`src/rtl/mul_pkg.sv`:
```
// Shared types for the byte-serial multiplier: FSM states, digit width and
// the 3:2 carry-save compressor used by the Wallace stage.
package mul_pkg;

  typedef enum logic [1:0] {ST_IDLE, ST_CALC, ST_DONE} mul_state_e;

  localparam int DIGIT_W = 8;

  typedef struct packed {
    logic [15:0] sum;
    logic [15:0] carry;
  } csa_t;

  // Full-adder row: three addends in, sum and carry rows out, value preserved mod 2^16.
  function automatic csa_t csa3(input logic [15:0] x, input logic [15:0] y, input logic [15:0] z);
    csa_t r;
    r.sum   = x ^ y ^ z;
    r.carry = ((x & y) | (x & z) | (y & z)) << 1;
    return r;
  endfunction

endpackage

```
`src/rtl/wallacetree8x8.sv`:
```
// Combinational 8x8 unsigned multiplier: eight partial-product rows reduced by
// a carry-save tree to two rows, then one carry-propagate add.
module wallacetree8x8
  import mul_pkg::*;
(
  input  logic [7:0]  a,
  input  logic [7:0]  b,
  output logic [15:0] p
);

  logic [15:0] row [8];
  csa_t l1a, l1b, l2a, l2b, l3, l4;

  // Rows 8 -> 6 -> 4 -> 3 -> 2; the product fits 16 bits, so dropped carries are zero.
  always_comb begin
    for (int k = 0; k < 8; k++) begin
      row[k] = {8'b0, a & {8{b[k]}}} << k;
    end
    l1a = csa3(row[0], row[1], row[2]);
    l1b = csa3(row[3], row[4], row[5]);
    l2a = csa3(l1a.sum, l1a.carry, l1b.sum);
    l2b = csa3(l1b.carry, row[6], row[7]);
    l3  = csa3(l2a.sum, l2a.carry, l2b.sum);
    l4  = csa3(l3.sum, l3.carry, l2b.carry);
    p   = l4.sum + l4.carry;
  end

endmodule

```
`src/rtl/mul32_seq_wallace.sv`:
```
// Iterative unsigned WIDTH x WIDTH multiplier: one 8x8 Wallace stage is reused
// for every byte pair and its shifted products are summed in an accumulator.
module mul32_seq_wallace
  import mul_pkg::*;
#(
  parameter int WIDTH = 32
) (
  input  logic               clk,
  input  logic               rst,
  input  logic               in_valid,
  output logic               in_ready,
  input  logic [WIDTH-1:0]   a,
  input  logic [WIDTH-1:0]   b,
  output logic               out_valid,
  input  logic               out_ready,
  output logic [2*WIDTH-1:0] prod
);

  localparam int NDIG  = WIDTH / DIGIT_W;
  localparam int NSTEP = NDIG * NDIG;
  localparam int CNT_W = (NDIG > 1) ? $clog2(NDIG) : 1;
  localparam int PW    = 2 * WIDTH;
  localparam logic [CNT_W-1:0] LAST = CNT_W'(NDIG - 1);

  mul_state_e state, next_state;

  logic [WIDTH-1:0]   a_q, b_q;
  logic [PW-1:0]      acc;
  logic [CNT_W-1:0]   i, j;
  logic               last_q;
  logic [7:0]         a_byte, b_byte;
  logic [15:0]        pp;
  logic [CNT_W:0]     shift_dig;
  logic [PW-1:0]      pp_shifted;

  assign a_byte     = a_q[DIGIT_W*i +: DIGIT_W];
  assign b_byte     = b_q[DIGIT_W*j +: DIGIT_W];
  assign shift_dig  = {1'b0, i} + {1'b0, j};
  assign pp_shifted = PW'(pp) << (DIGIT_W * shift_dig);

  wallacetree8x8 u_tree (
    .a (a_byte),
    .b (b_byte),
    .p (pp)
  );

  always_ff @(posedge clk) begin
    if (rst) state <= ST_IDLE;
    else     state <= next_state;
  end

  always_comb begin
    next_state = state;
    in_ready   = 1'b0;
    out_valid  = 1'b0;
    case (state)
      ST_IDLE: begin
        in_ready = 1'b1;
        if (in_valid) next_state = ST_CALC;
      end
      ST_CALC: begin
        if (last_q) next_state = ST_DONE;
      end
      ST_DONE: begin
        out_valid = 1'b1;
        if (out_ready) next_state = ST_IDLE;
      end
      default: next_state = ST_IDLE;
    endcase
  end

  // After the final byte pair is summed, one extra CALC cycle moves acc into prod.
  always_ff @(posedge clk) begin
    if (rst) begin
      a_q    <= '0;
      b_q    <= '0;
      acc    <= '0;
      i      <= '0;
      j      <= '0;
      last_q <= 1'b0;
      prod   <= '0;
    end else begin
      case (state)
        ST_IDLE: begin
          if (in_valid) begin
            a_q    <= a;
            b_q    <= b;
            acc    <= '0;
            i      <= '0;
            j      <= '0;
            last_q <= 1'b0;
          end
        end
        ST_CALC: begin
          if (last_q) begin
            prod   <= acc;
            last_q <= 1'b0;
          end else begin
            acc <= acc + pp_shifted;
            if (j == LAST) begin
              j <= '0;
              if (i == LAST) begin
                i      <= '0;
                last_q <= 1'b1;
              end else begin
                i <= i + 1'b1;
              end
            end else begin
              j <= j + 1'b1;
            end
          end
        end
        default: ;
      endcase
    end
  end

endmodule

```
`config.mk`:
```
export PLATFORM = ihp-sg13g2
export DESIGN_NAME = mul32_seq_wallace
export DESIGN_NICKNAME = d
export VERILOG_FILES = /design/src/rtl/mul_pkg.sv /design/src/rtl/wallacetree8x8.sv /design/src/rtl/mul32_seq_wallace.sv
export SDC_FILE = /design/constraint.sdc
export NUM_CORES = 1
export LEC_CHECK = 0
export ABC_AREA = 1
export BUFFER_PORTS_ARGS = -buffer_cell sg13g2_buf_1
export CORE_MARGIN = 20
export CORE_UTILIZATION = 61
export CTS_CLUSTER_DIAMETER = 30
export DETAILED_ROUTE_END_ITERATION = 10
export PLACE_DENSITY_LB_ADDON = 0.25
export SLEW_MARGIN = 0
export SYNTH_ARGS = -nofsm -noshare
export SYNTH_HDL_FRONTEND = slang
export SYNTH_HIERARCHICAL = 1
export SYNTH_SLANG_ARGS = --single-unit
```
`constraint.sdc`:
```
create_clock -name clk -period 6 [get_ports clk]
set_clock_uncertainty 0.15 [all_clocks]
set_input_delay 0.6 -clock clk [delete_from_list [all_inputs] [get_ports clk]]
set_output_delay 0.6 -clock clk [all_outputs]
set_load 0.005 [all_outputs]
```
# == After elaboration in Yosys (flattened, before gate mapping) ==
# Index checks and enable logic that the tools add are counted.
# totals
regBits,199
input_bits,68
output_inout_bits,66
word_cells,105
# op_classes
add_sub_neg,5
eq_ne,9
shifts,3
n_mux,22
n_bitwise,50
reduce_logical,8
# op_table
operator,n
15-bit bitwise AND,10
15-bit bitwise OR,10
64-bit 2-to-1 mux,2
64-bit one-hot mux with 2 select lines,1
16-bit XOR,5
64-bit adder,1
8-bit bitwise AND,8
32-bit by 6-bit indexed part select with 8-bit output,2
16-bit by 6-bit left shift with 64-bit output,1
2-bit 2-to-1 mux,9
16-bit adder,1
16-bit by 13-bit XOR with 16-bit output,1
16-bit by 14-bit XOR with 16-bit output,1
16-bit by 15-bit XOR with 16-bit output,1
14-bit by 15-bit bitwise AND with 15-bit output,1
15-bit by 14-bit bitwise AND with 15-bit output,1
15-bit by 10-bit bitwise OR with 15-bit output,1
15-bit by 13-bit bitwise OR with 15-bit output,1
11-bit by 13-bit bitwise AND with 13-bit output,1
12-bit by 13-bit bitwise AND with 13-bit output,1
12-bit by 13-bit XOR with 13-bit output,1
11-bit by 12-bit bitwise AND with 12-bit output,1
11-bit by 12-bit XOR with 12-bit output,1
8-bit by 10-bit bitwise AND with 10-bit output,1
18 further kinds,34

# == Logic depth before layout (Yosys ltp) ==
# Gate-level depths: netlist (run 1).
# depth
word_depth,19
depth_mapped,74
ltp_nobuf,71

# == By module ==
# Netlist (run 1), hierarchy kept.
# modules_own_cells
module,instances,cells_each,area_per_inst_um2,seq_area_each_um2
mul32_seq_wallace,1,1750,22432.6,9748.8
wallacetree8x8,1,435,4176.7,0.0

# == Worst setup path after synthesis (run 1) ==
# Ideal clock, no wire load.
# synth_path
kind,register to register
from,reg i[0]
to,reg acc[60]
setup_time_ps,126
t_arrival_ps,4615
required_ps,5724
path_slack_ps,1108
path_stages_with_launch,68
path_buffers,3
period_less_slack_ps,4892
path_cell_list,dfrbpq_1 > buf_16 > inv_1 > buf_1 > o21ai_1 > nand2_1 > buf_16 > nand2_2 > inv_4 > nand2b_1 > nand2_1 > xnor2_1 > a21oi_1 > or2_2 > nand2_2 > xnor2_1 > xor2_1 > nor2_2 > [32 not listed] > nand2_2 > nand2_2 > nand2_2 > nand2_1 > nand2_2 > nand2_2 > nand2_2 > nand2_1 > nand2_2 > nand2_2 > nand2_2 > nand2_1 > nand2_2 > nand2_2 > nand2_1 > nand2_1 > nand3_1 > a21oi_1
# synth_via
elab_chain_cells,19
elab_cells_between_ends,57
cone_classes,add/sub (3); shift (2); mux (2); bitwise (50)
# synth_lines
element,line,rtl
from (decl),mul32_seq_wallace.sv:29,"logic [CNT_W-1:0] i, j;"
from (signal assigned),mul32_seq_wallace.sv:106,i <= i + 1'b1;
32-bit by 6-bit indexed part select with 8-bit output *,mul32_seq_wallace.sv:36,assign a_byte = a_q[DIGIT_W*i +: DIGIT_W];
via a_byte[4],mul32_seq_wallace.sv:31,"logic [7:0] a_byte, b_byte;"
8-bit bitwise AND,wallacetree8x8.sv:17,"row[k] = {8'b0, a & {8{b[k]}}} << k;"
8-bit by 9-bit bitwise AND with 9-bit output or 8-bit by 10-bit bitwise AND with 10-bit output (tied branches),mul_pkg.sv:18,r.carry = ((x & y) | (x & z) | (y & z)) << 1;
15-bit bitwise OR,mul_pkg.sv:18,
15-bit by 10-bit bitwise OR with 15-bit output,mul_pkg.sv:18,
15-bit bitwise AND,mul_pkg.sv:18,
15-bit bitwise OR (2 in series),mul_pkg.sv:18,
[3 not listed],--,
15-bit bitwise AND,mul_pkg.sv:18,
15-bit bitwise OR (2 in series),mul_pkg.sv:18,
16-bit adder *,wallacetree8x8.sv:25,p = l4.sum + l4.carry;
via pp[13],mul32_seq_wallace.sv:32,logic [15:0] pp;
16-bit by 6-bit left shift with 64-bit output *,mul32_seq_wallace.sv:39,assign pp_shifted = PW'(pp) << (DIGIT_W * shift_dig);
64-bit adder *,mul32_seq_wallace.sv:99,acc <= acc + pp_shifted;
64-bit 2-to-1 mux *,mul32_seq_wallace.sv:95,if (last_q) begin
64-bit one-hot mux with 2 select lines *,mul32_seq_wallace.sv:83,case (state)
to (signal assigned),mul32_seq_wallace.sv:99,
to (decl),mul32_seq_wallace.sv:28,logic [PW-1:0] acc;
# The timed path passes the listed nets; every way through them passes the cells marked *. The select of a mux whose other input is x is not followed.
# A chain may end at the register's enable or synchronous reset.

# == Worst setup path after layout (run 1) ==
# layout_path
from,reg j[1]
to,reg acc[63]
# layout_via
elab_chain_cells,19
elab_cells_between_ends,57
cone_classes,add/sub (3); shift (2); mux (2); bitwise (50)
# layout_lines
element,line,rtl
from (decl),mul32_seq_wallace.sv:29,
from (signal assigned),mul32_seq_wallace.sv:109,j <= j + 1'b1;
32-bit by 6-bit indexed part select with 8-bit output *,mul32_seq_wallace.sv:37,assign b_byte = b_q[DIGIT_W*j +: DIGIT_W];
via b_byte[0],mul32_seq_wallace.sv:31,
8-bit bitwise AND *,wallacetree8x8.sv:17,
8-bit by 9-bit bitwise AND with 9-bit output or 8-bit by 10-bit bitwise AND with 10-bit output (tied branches),mul_pkg.sv:18,
15-bit bitwise OR,mul_pkg.sv:18,
15-bit by 10-bit bitwise OR with 15-bit output,mul_pkg.sv:18,
15-bit bitwise AND,mul_pkg.sv:18,
15-bit bitwise OR (2 in series),mul_pkg.sv:18,
[3 not listed],--,
15-bit bitwise AND,mul_pkg.sv:18,
15-bit bitwise OR (2 in series),mul_pkg.sv:18,
16-bit adder *,wallacetree8x8.sv:25,
via pp[12],mul32_seq_wallace.sv:32,
16-bit by 6-bit left shift with 64-bit output *,mul32_seq_wallace.sv:39,
64-bit adder *,mul32_seq_wallace.sv:99,
64-bit 2-to-1 mux *,mul32_seq_wallace.sv:95,
64-bit one-hot mux with 2 select lines *,mul32_seq_wallace.sv:83,
# Marked as above.

==> impl_summary.txt, run 1 <==
----------------------------------------------------
[Floorplan]
  Die Width ... 249 µm
  Effective utilization at floorplan ... 0.626
  Core Footprint ... 0.0425 mm²
  Tapcells ... 0
  Ports placed on the boundary ... 134
  Floorplan die area ... 0.0619 mm²
  Chip Height ... 249 µm
  Placement Rows ... 54

[Setup path]
  Arrival time at the worst endpoint ... 5.81 ns
  Critical path data required time ... 6.10 ns
  Cell with the largest stage delay on the worst path ... sg13g2_dfrbpq_2
  Critical setup path kind ... register to register
  Cell repeated most along the worst path ... sg13g2_nand2_2
  Delay of the slowest cell on the worst path ... 0.24 ns
  Critical path peak fanout ... 7
  Sort of element at the end of the critical path ... register
  Worst reg2reg startpoint ... j[1]
  Sort of element at the start of the critical path ... register
  Setup crit start ... j[1]

[Timing]
  Endpoints failing setup ... 0
  Number of max-slew violations in the final report ... 0
  Share of the cycle needed by the critical path after routing ... 0.951
  Worst slew margin ... 0.818
  Post-Route Setup TNS ... 0 ns
  Fmax ... 0.175 GHz
  Setup ws final ... 0.293 ns
  Hold Slack ... 0.134 ns
  Number of failing hold endpoints at the final stage ... 0
  Fin crit period ... 5.71 ns
  Worst Max-Slew Pin Slew ... 0.457 ns
  Pins over their fanout limit ... 1

[Finish]
  Area taken by flip-flops and latches ... 0.00976 mm²
  Diode insertion count for antenna repair ... 0
  Filler cell count in the final layout ... 2024
  Final net count ... 2744
  Area added between synthesis and finish ... 17.5%
  Combined area of the multi-input logic cells ... 0.0142 mm²
  Final Cell Area ... 0.0313 mm²
  Share of layout cells above drive strength 1 ... 0.0929
  Most common cell after layout, fill and taps aside ... sg13g2_nand2_1
  Most frequent cells in the layout ... 364 x sg13g2_nand2_1, 327 x sg13g2_buf_1, 319 x sg13g2_a21oi_1

[Placed design]
  Dpl hpwl ... 45300 µm
  Setup slack at placement ... 0.0833 ns
  Buffers added on ports ... 133
  Final weighted congestion of routability-driven global placement ... 0.543
  Instance area after placement ... 0.0287 mm²

[Global route]
  Total Routing Usage GR ... 0.120
  Wire length of the first global-routing pass ... 89400 µm
  Maximum number of pins on one net before global-route repair ... 17
  Leftover overflow at the end of global routing ... 0
  Via count of the first global-routing pass ... 14400
  Initial antenna violation count ... 0

[Worst hold path]
  Hold wc startpoint ... prod[34]
  Min-Delay Path Class ... register to register

[Drt]
  Residual DRC ... 0
  Avg WL per Cell ... 21.6 µm
  Starting DRC count in detailed routing ... 920
  Vias per Instance ... 5.73
  Via count ... 15400
  Antenna-violating nets left ... 0
  Total routed wirelength ... 58000 µm
  Number of iterations in the first detailed-routing pass ... 5

[CTS]
  Sink Count ... 199
  Clock tree from TritonCTS ... built
  Total clock buffers created by CTS ... 49
  Depth of the CTS H-tree ... 5
  CTS Root Cell ... sg13g2_buf_8
  Number of buffers between clock root and the deepest sink ... 3
  Clock latency on the worst-skew pair ... 0.38 ns
  Number of hold-repair buffers added at the cts stage ... 0
  Clock transition at the registers of the reported paths ... 0.04 ns

[Synth]
  Top cell type's share of synthesized area ... 0.366
  Avg Inst Size Synth ... 12.2 µm²
  Count of unique library cells instantiated by Yosys ... 38
  Total standard cell area after synthesis ... 0.0266 mm²
  Combinational family with the most area after synthesis ... simple AND/OR/NAND/NOR gates
  Simple-gate portion of the synthesized area ... 0.273
  Most instantiated flip-flop cell in the synthesis netlist ... sg13g2_dfrbpq_1
  Complex-gate fraction of the synthesized area ... 0.212
  Post-Synthesis Cells ... 2185
  Cell type with the largest total area after synthesis ... sg13g2_dfrbpq_1
  Number of warnings printed during yosys synthesis ... 4
  XOR/XNOR Fraction of Synth Area ... 0.0371
  Register bit count reported by yosys ... 199
  Fraction of the yosys area taken by sequential cells ... 0.366
  Most area-consuming cells after synthesis ... sg13g2_dfrbpq_1 37%, sg13g2_a21oi_1 11%, sg13g2_nand2_1 11%, sg13g2_o21ai_1 8.6%, sg13g2_inv_1 6.4%
  Portion of netlist area occupied by mux cells ... 0

[Power and ir drop]
  Power density relative to cell area ... 127 mW/mm²
  Maximum ir drop on the vdd rail ... 6.46 mV
  Leakage Power ... 876 nW
  Overall power ... 3.96 mW

[Outcome]
  Outcome ... finished, violations left
  Failing checks ... max-fanout violations

[Run]
  Reported max-cap violation count ... 0

----------------------------------------------------
==> registers in the layout, indices dropped and copies added, names as in the netlist <==
signal and cells:
state 2, a_q 32, prod 64, acc 64, b_q 32, last_q 1, i 2, j 2
==> cells by family (layout without fill, tap and decap cells) <==
family	Yosys count	count (layout)
AO/OA/AOI/OAI	609	609
XOR/XNOR	68	68
AND/OR/NAND/NOR	886	886
flip-flops	199	199
buffers and inverters	422	720
other	1	199
==> cell type report <==
class                   count  area share
multi-input cells        1563       0.453
flip-flops and latches    199       0.312
repair buffers            342      0.0820
inverters                 322      0.0574
clock buffers              49      0.0481
tie cells                 199      0.0462
clock inverters             7     0.00122
==> final timing paths <==
kind                                  to  cells after the start  slack [ns]
worst max-delay path             acc[63]                     67        0.29
worst min-delay path            prod[34]                      2        0.13
worst max register to register   acc[63]                     67        0.29
worst min register to register  prod[34]                      2        0.13
==> through the flow <==
stage / utilization / std cells
after floorplan: - / 2383
after global routing: 0.735 / 2681
final: 0.735 / 2681
after detailed placement: 0.675 / 2539
after global placement: 0.675 / 2539
after CTS: 0.712 / 2595
==> worst max-delay path: cells and delay by family, from the launching register on <==
kind,cells,cell delay (ns)
AO/OA/AOI/OAI,5,0.61
flip-flops,1,0.24
buffers and inverters,4,0.35
AND/OR/NAND/NOR,56,3.90
XOR/XNOR,2,0.29
==> report_power, final <==
| group | switching, mW | internal (mW) | total, mW |
|---|---|---|---|
| clock | 0.427 | 0.796 | 1.22 |
| sequential | 0.0187 | 1.86 | 1.88 |
| combinational | 0.552 | 0.304 | 0.857 |
==> cells in the mapped netlist (13+ instances only) <==
cell type	instances
sg13g2_nand2b_1	63
sg13g2_o21ai_1	253
sg13g2_inv_1	313
sg13g2_nor2_1	172
sg13g2_nand3_1	74
sg13g2_xor2_1	16
sg13g2_nor2b_1	36
sg13g2_buf_4	15
sg13g2_a21oi_1	323
sg13g2_dfrbpq_1	199
sg13g2_a22oi_1	18
sg13g2_nand2_1	398
sg13g2_buf_1	63
sg13g2_xnor2_1	52
sg13g2_and2_1	14
sg13g2_nor3_1	13
sg13g2_nand2_2	81
==> metal layers <==
metal   up-vias  wire length [µm]  GRT usage
Metal1     7935                 -          -
Metal2     6792             28500      0.289
Metal3      635             26100      0.198
Metal4        0              3340    0.00276
Metal5        -                 0          0
==> repair_timing <==
item                                    in CTS  in global routing
resized for setup                            6                 88
setup buffers                                0                 87
pin swaps                                    0                 58
endpoints found under the setup margin       4                 21
Note: power is estimated with default switching activity, not from simulation.
==> run 2, diff against run 1 <==
CORE_ASPECT_RATIO = 0.5   (was default)
==> run 2 against run 1 <==
Compared with the run above: the run still ends with max-fanout violations unresolved; critical path type unchanged; combinational power is 11% lower; total power is 9.1% higher; register-to-register slack improved by 0.08 ns; via count fell by 2.9%; wire length down 6.2%; largest power group unchanged; die area increased by 1.6%; non-clock buffer count down 65; clock power increased by 37%; cell area grew 0.18%; core utilization increased by 0.34 points; first-iteration DRC count decreased by 13%; flip-flop and latch count stayed put; critical endpoint unchanged.
==> impl_summary.txt, run 2 (synthesis gave the netlist of run 1 again) <==
----------------------------------------------------
[Placed design]
  Buffers added on ports ... 133
  Setup slack at placement ... 0.129 ns
  Dpl hpwl ... 43200 µm
  Instance area after placement ... 0.0287 mm²
  Final weighted congestion of routability-driven global placement ... 0.538

[CTS]
  Sink Count ... 199
  Depth of the CTS H-tree ... 5
  Total clock buffers created by CTS ... 49
  Clock latency on the worst-skew pair ... 0.30 ns
  CTS Root Cell ... sg13g2_buf_16
  Number of hold-repair buffers added at the cts stage ... 0
  Clock transition at the registers of the reported paths ... 0.02 ns
  Clock tree from TritonCTS ... built
  Number of buffers between clock root and the deepest sink ... 3

[Drt]
  Starting DRC count in detailed routing ... 805
  Residual DRC ... 0
  Number of iterations in the first detailed-routing pass ... 5
  Antenna-violating nets left ... 0
  Via count ... 14900
  Vias per Instance ... 5.70
  Avg WL per Cell ... 20.8 µm
  Total routed wirelength ... 54400 µm

[Power and ir drop]
  Power share of the combinational group ... 0.177
  Portion of total power attributed to the clock network ... 0.387
  Design internal power ... 3.32 mW
  Sequential cell fraction of total power ... 0.436
  Net Sw Frac ... 0.232
  Leakage Power ... 866 nW
  Sw Pwr ... 1.00 mW
  Maximum ir drop on the vdd rail ... 3.19 mV
  Power density relative to cell area ... 138 mW/mm²
  Overall power ... 4.32 mW

[Global route]
  Via count of the first global-routing pass ... 14100
  Wire length of the first global-routing pass ... 85600 µm
  Leftover overflow at the end of global routing ... 0
  Initial antenna violation count ... 0
  Maximum number of pins on one net before global-route repair ... 17
  Total Routing Usage GR ... 0.111

[Finish]
  Final net count ... 2679
  Share of layout cells above drive strength 1 ... 0.0787
  Most common cell after layout, fill and taps aside ... sg13g2_nand2_1
  Diode insertion count for antenna repair ... 0
  Most frequent cells in the layout ... 382 x sg13g2_nand2_1, 322 x sg13g2_a21oi_1, 316 x sg13g2_inv_1
  Filler cell count in the final layout ... 2057
  Final Cell Area ... 0.0313 mm²
  Largest registers ranked by flip-flop count ... acc (64), prod (64)
  Area added between synthesis and finish ... 17.7%

[Timing]
  Fin crit period ... 5.62 ns
  Share of the cycle needed by the critical path after routing ... 0.937
  Fmax ... 0.178 GHz
  Setup ws final ... 0.376 ns
  Number of failing hold endpoints at the final stage ... 0
  Pins over their fanout limit ... 1
  Worst slew margin ... 0.784
  Worst Max-Slew Pin Slew ... 0.543 ns
  Endpoints failing setup ... 0
  Number of max-slew violations in the final report ... 0

[Setup path]
  Critical setup path kind ... register to register
  Critical path peak fanout ... 8
  Delay of the slowest cell on the worst path ... 0.24 ns
  Sort of element at the end of the critical path ... register
  Critical Path Stages ... 64
  Crit path buf inv count ... 3
  Count of cells along the worst register-to-register path ... 64
  Arrival time at the worst endpoint ... 5.64 ns
  Cell repeated most along the worst path ... sg13g2_nand2_2
  Sort of element at the start of the critical path ... register
  Cell with the largest stage delay on the worst path ... sg13g2_nand2_1
  Worst path top cell family by delay ... simple AND/OR/NAND/NOR gates
  Critical path data required time ... 6.02 ns

[Floorplan]
  Die Width ... 335 µm
  Effective utilization at floorplan ... 0.628
  Ports placed on the boundary ... 134
  Tapcells ... 0
  Chip Height ... 188 µm
  Core Footprint ... 0.0424 mm²
  Floorplan die area ... 0.0629 mm²
  Placement Rows ... 38

[Worst hold path]
  Worst hold path stage count ... 2
  Min-Delay Path Class ... register to register

[Outcome]
  Outcome ... finished, violations left
  Failing checks ... max-fanout violations

[Run]
  Reported max-cap violation count ... 0

----------------------------------------------------
==> run 2: cell count changes in the layout (fill, tap and decap cells not counted), sizes merged <==
cell | previous run | this run
buf | 391 | 326
==> run 2: metrics by stage <==
step / std cells / hold WS, ns / utilization / TNS [ns]
after floorplan: 2383 / 0.116 / - / 0
after global placement: 2537 / 0.125 / 0.677 / 0
after detailed placement: 2537 / 0.131 / 0.677 / 0
after CTS: 2593 / 0.138 / 0.730 / 0
after global routing: 2616 / 0.152 / 0.738 / -0.0472
final: 2616 / 0.136 / 0.738 / 0
==> run 2: area by class of cell <==
class,count,area [µm²],share of cell area
clock inverters,7,38.1,0.00122
flip-flops and latches,199,9760,0.312
tie cells,199,1440,0.0461
inverters,322,1790,0.0572
repair buffers,277,2030,0.0650
multi-input cells,1563,14000,0.448
clock buffers,49,2220,0.0710
==> run 2: repair_timing <==
item | 4_1_cts | 5_1_grt
gates resized for setup | 0 | 49
setup endpoints to repair | 0 | 20
setup buffers | 0 | 23
==> run 2: path summary, 6_finish.rpt <==
kind / start / endpoint / slack [ns]
worst max-delay path: i[1] / acc[63] / 0.38
worst min register to register: prod[34] / prod[34] / 0.14
worst max register to register: i[1] / acc[63] / 0.38
worst min-delay path: prod[34] / prod[34] / 0.14
==> run 2: worst register-to-register path: cells and delay by family (launching register included) <==
| kind | cells | stage delay [ns] |
|---|---|---|
| compound gates | 6 | 0.76 |
| xor+xnor | 2 | 0.29 |
| buf+inv | 3 | 0.24 |
| simple gates | 53 | 3.86 |
| flops | 1 | 0.22 |
==> run 2: power groups by stage <==
| stage | combinational [mW] | sequential, mW | clock (mW) |
|---|---|---|---|
| after CTS | 0.710 | 1.88 | 1.69 |
| final | 0.766 | 1.88 | 1.67 |
| after global placement | 0.687 | 1.89 | 0 |
| after floorplan | 0.590 | 1.89 | 0 |
| after global routing | 0.851 | 1.89 | 1.74 |
| after detailed placement | 0.704 | 1.90 | 0 |
==> run 2: routing by layer <==
metal   track usage  wire [µm]  vias up  share of wire
Metal5      0.00412        511        -         0.0094
Metal1            -          -     7822              -
Metal3        0.176      23300      427           0.43
Metal4      0.00121       2420       26          0.044
Metal2        0.272      28100     6637           0.52
==> run 3, diff against run 2 <==
CELL_PAD_IN_SITES_DETAIL_PLACEMENT = 0   (was default)
CELL_PAD_IN_SITES_GLOBAL_PLACEMENT = 1   (was default)
CORE_UTILIZATION = 47   (was 61)
==> run 3 against run 2 <==
Compared with the run above: worst hold slack lost 0.0061 ns; combinational power grew 4.4%; the run still ends with max-fanout violations unresolved; cell area grew 1.4%; cell count grew 1.9%.
==> impl_summary.txt, run 3 (synthesis gave the netlist of run 1 again) <==
----------------------------------------------------
[Finish]
  Share of layout cells above drive strength 1 ... 0.0836
  Area added between synthesis and finish ... 19.3%
  Most frequent cells in the layout ... 373 x sg13g2_nand2_1, 320 x sg13g2_buf_1, 319 x sg13g2_a21oi_1
  Diode insertion count for antenna repair ... 0
  Most common cell after layout, fill and taps aside ... sg13g2_nand2_1
  Final net count ... 2729
  Largest registers ranked by flip-flop count ... acc (64), prod (64)
  Combined area of the multi-input logic cells ... 0.0141 mm²
  Number of cells in the finished layout apart from fillers ... 2666
  Filler cell count in the final layout ... 3170
  Fraction of the core area covered by cells at the end of the flow ... 0.581
  Area taken by flip-flops and latches ... 0.00976 mm²

[Global route]
  Total Routing Usage GR ... 0.0931
  Maximum number of pins on one net before global-route repair ... 17
  Initial antenna violation count ... 0
  Wire length of the first global-routing pass ... 87700 µm
  Leftover overflow at the end of global routing ... 0
  Via count of the first global-routing pass ... 14400

[CTS]
  Clock latency on the worst-skew pair ... 0.30 ns
  Clock tree from TritonCTS ... built
  Sink Count ... 199
  Number of buffers between clock root and the deepest sink ... 3
  Clock transition at the registers of the reported paths ... 0.02 ns
  CTS Root Cell ... sg13g2_buf_16
  Total clock buffers created by CTS ... 49
  Depth of the CTS H-tree ... 5

[Drt]
  Via count ... 14600
  Number of iterations in the first detailed-routing pass ... 5
  Avg WL per Cell ... 21.2 µm
  Vias per Instance ... 5.46
  Antenna-violating nets left ... 0
  Starting DRC count in detailed routing ... 592
  Total routed wirelength ... 56600 µm
  Residual DRC ... 0

[Setup path]
  Count of cells along the worst register-to-register path ... 66
  Sort of element at the end of the critical path ... register
  Arrival time at the worst endpoint ... 5.54 ns
  End of the worst register-to-register path ... acc[61]
  Worst path top cell family by delay ... simple AND/OR/NAND/NOR gates
  Cell with the largest stage delay on the worst path ... sg13g2_dfrbpq_2
  Sort of element at the start of the critical path ... register
  Critical path peak fanout ... 8
  Cell repeated most along the worst path ... sg13g2_nand2_2
  Setup slack of the most critical reg-to-reg path ... 0.48 ns
  Worst reg2reg startpoint ... j[0]
  Critical path data required time ... 6.02 ns
  Delay of the slowest cell on the worst path ... 0.22 ns
  Crit path buf inv count ... 6
  Critical setup path kind ... register to register

[Worst hold path]
  Worst hold path stage count ... 2
  Destination of the worst hold path ... prod[0]
  Hold wc startpoint ... prod[0]
  Min-Delay Path Class ... register to register

[Power and ir drop]
  Maximum ir drop on the vdd rail ... 5.87 mV
  Leakage Power ... 1570 nW
  Overall power ... 4.36 mW
  Power density relative to cell area ... 137 mW/mm²

[Timing]
  Fmax ... 0.181 GHz
  Pins over their fanout limit ... 1
  Endpoints failing setup ... 0
  Number of failing hold endpoints at the final stage ... 0
  Worst Max-Slew Pin Slew ... 0.542 ns
  Post-Route Setup TNS ... 0 ns
  Share of the cycle needed by the critical path after routing ... 0.919
  Setup ws final ... 0.484 ns
  Fin crit period ... 5.52 ns
  Number of max-slew violations in the final report ... 0
  Worst slew margin ... 0.784

[Placed design]
  Buffers added on ports ... 133
  Cell count after placement ... 2544
  Dpl hpwl ... 46200 µm
  Final weighted congestion of routability-driven global placement ... 0.541
  Setup slack at placement ... -0.00553 ns

[Floorplan]
  Ports placed on the boundary ... 134
  Tapcells ... 0
  Chip Height ... 208 µm
  Core Footprint ... 0.0546 mm²
  Effective utilization at floorplan ... 0.487
  Die Width ... 377 µm
  Floorplan die area ... 0.0784 mm²
  Placement Rows ... 43

[Run]
  Reported max-cap violation count ... 0

[Outcome]
  Failing checks ... max-fanout violations
  Outcome ... finished, violations left

----------------------------------------------------
-- run 3: cell types whose count changed in the layout (fill, tap and decap cells not counted), sizes merged --
cell	before	now
buf	326	376
-- run 3: what timing repair did --
action                                  in CTS  in global routing
endpoints found under the setup margin       1                 22
cloned                                       0                  0
setup buffers                                0                 66
hold endpoints to repair                     0                  0
resized for setup                            1                 65
pin swaps                                    0                 37
hold buffers                                 0                  0
-- run 3: report_power, final --
group | switching [mW] | total [mW] | internal, mW
Clock | 0.491 | 1.68 | 1.19
Sequential | 0.0183 | 1.88 | 1.87
Combinational | 0.516 | 0.800 | 0.283
Total | 1.03 | 4.36 | 3.34
-- run 3: worst max path at each step --
stage	slack (ns)	startpoint	end	cells past startpoint
2_1_floorplan	1.11	i[0]	acc[60]	67
3_3_place_gp	0.14	i[1]	acc[63]	64
3_5_place_dp	-0.006	i[1]	acc[63]	62
4_1_cts	0.03	i[0]	acc[63]	62
5_1_grt	-0.03	j[0]	acc[60]	69
6_report	0.48	j[0]	acc[61]	66
-- run 3: tightest hold or removal path, stage by stage (launching register included) --
cell and delay [ns]:
sg13g2_dfrbpq_1 0.17, sg13g2_inv_1 0.03, sg13g2_a21oi_1 0.05
-- run 3: per-stage QoR --
step / area (µm²) / hold WS [ns]
floorplan: 28000 / 0.116
global placement: 28800 / 0.126
detailed placement: 28800 / 0.128
CTS: 31000 / 0.135
global route: 31700 / 0.149
finish: 31700 / 0.130
-- run 3: routing by layer --
metal	global-route usage	vias to the layer above	routed length, µm
Metal5	0	-	64
Metal3	0.161	223	26100
Metal2	0.217	6438	29200
Metal4	0	6	1200
Metal1	-	7895	-
-- run 3: area by class of cell --
cell class | instances | share of cell area
Clock buffer | 49 | 0.0700
Clock inverter | 7 | 0.00120
Inverter | 322 | 0.0564
Multi-Input combinational cell | 1563 | 0.444
Sequential cell | 199 | 0.307
Tie cell | 199 | 0.0455
Timing Repair Buffer | 327 | 0.0757
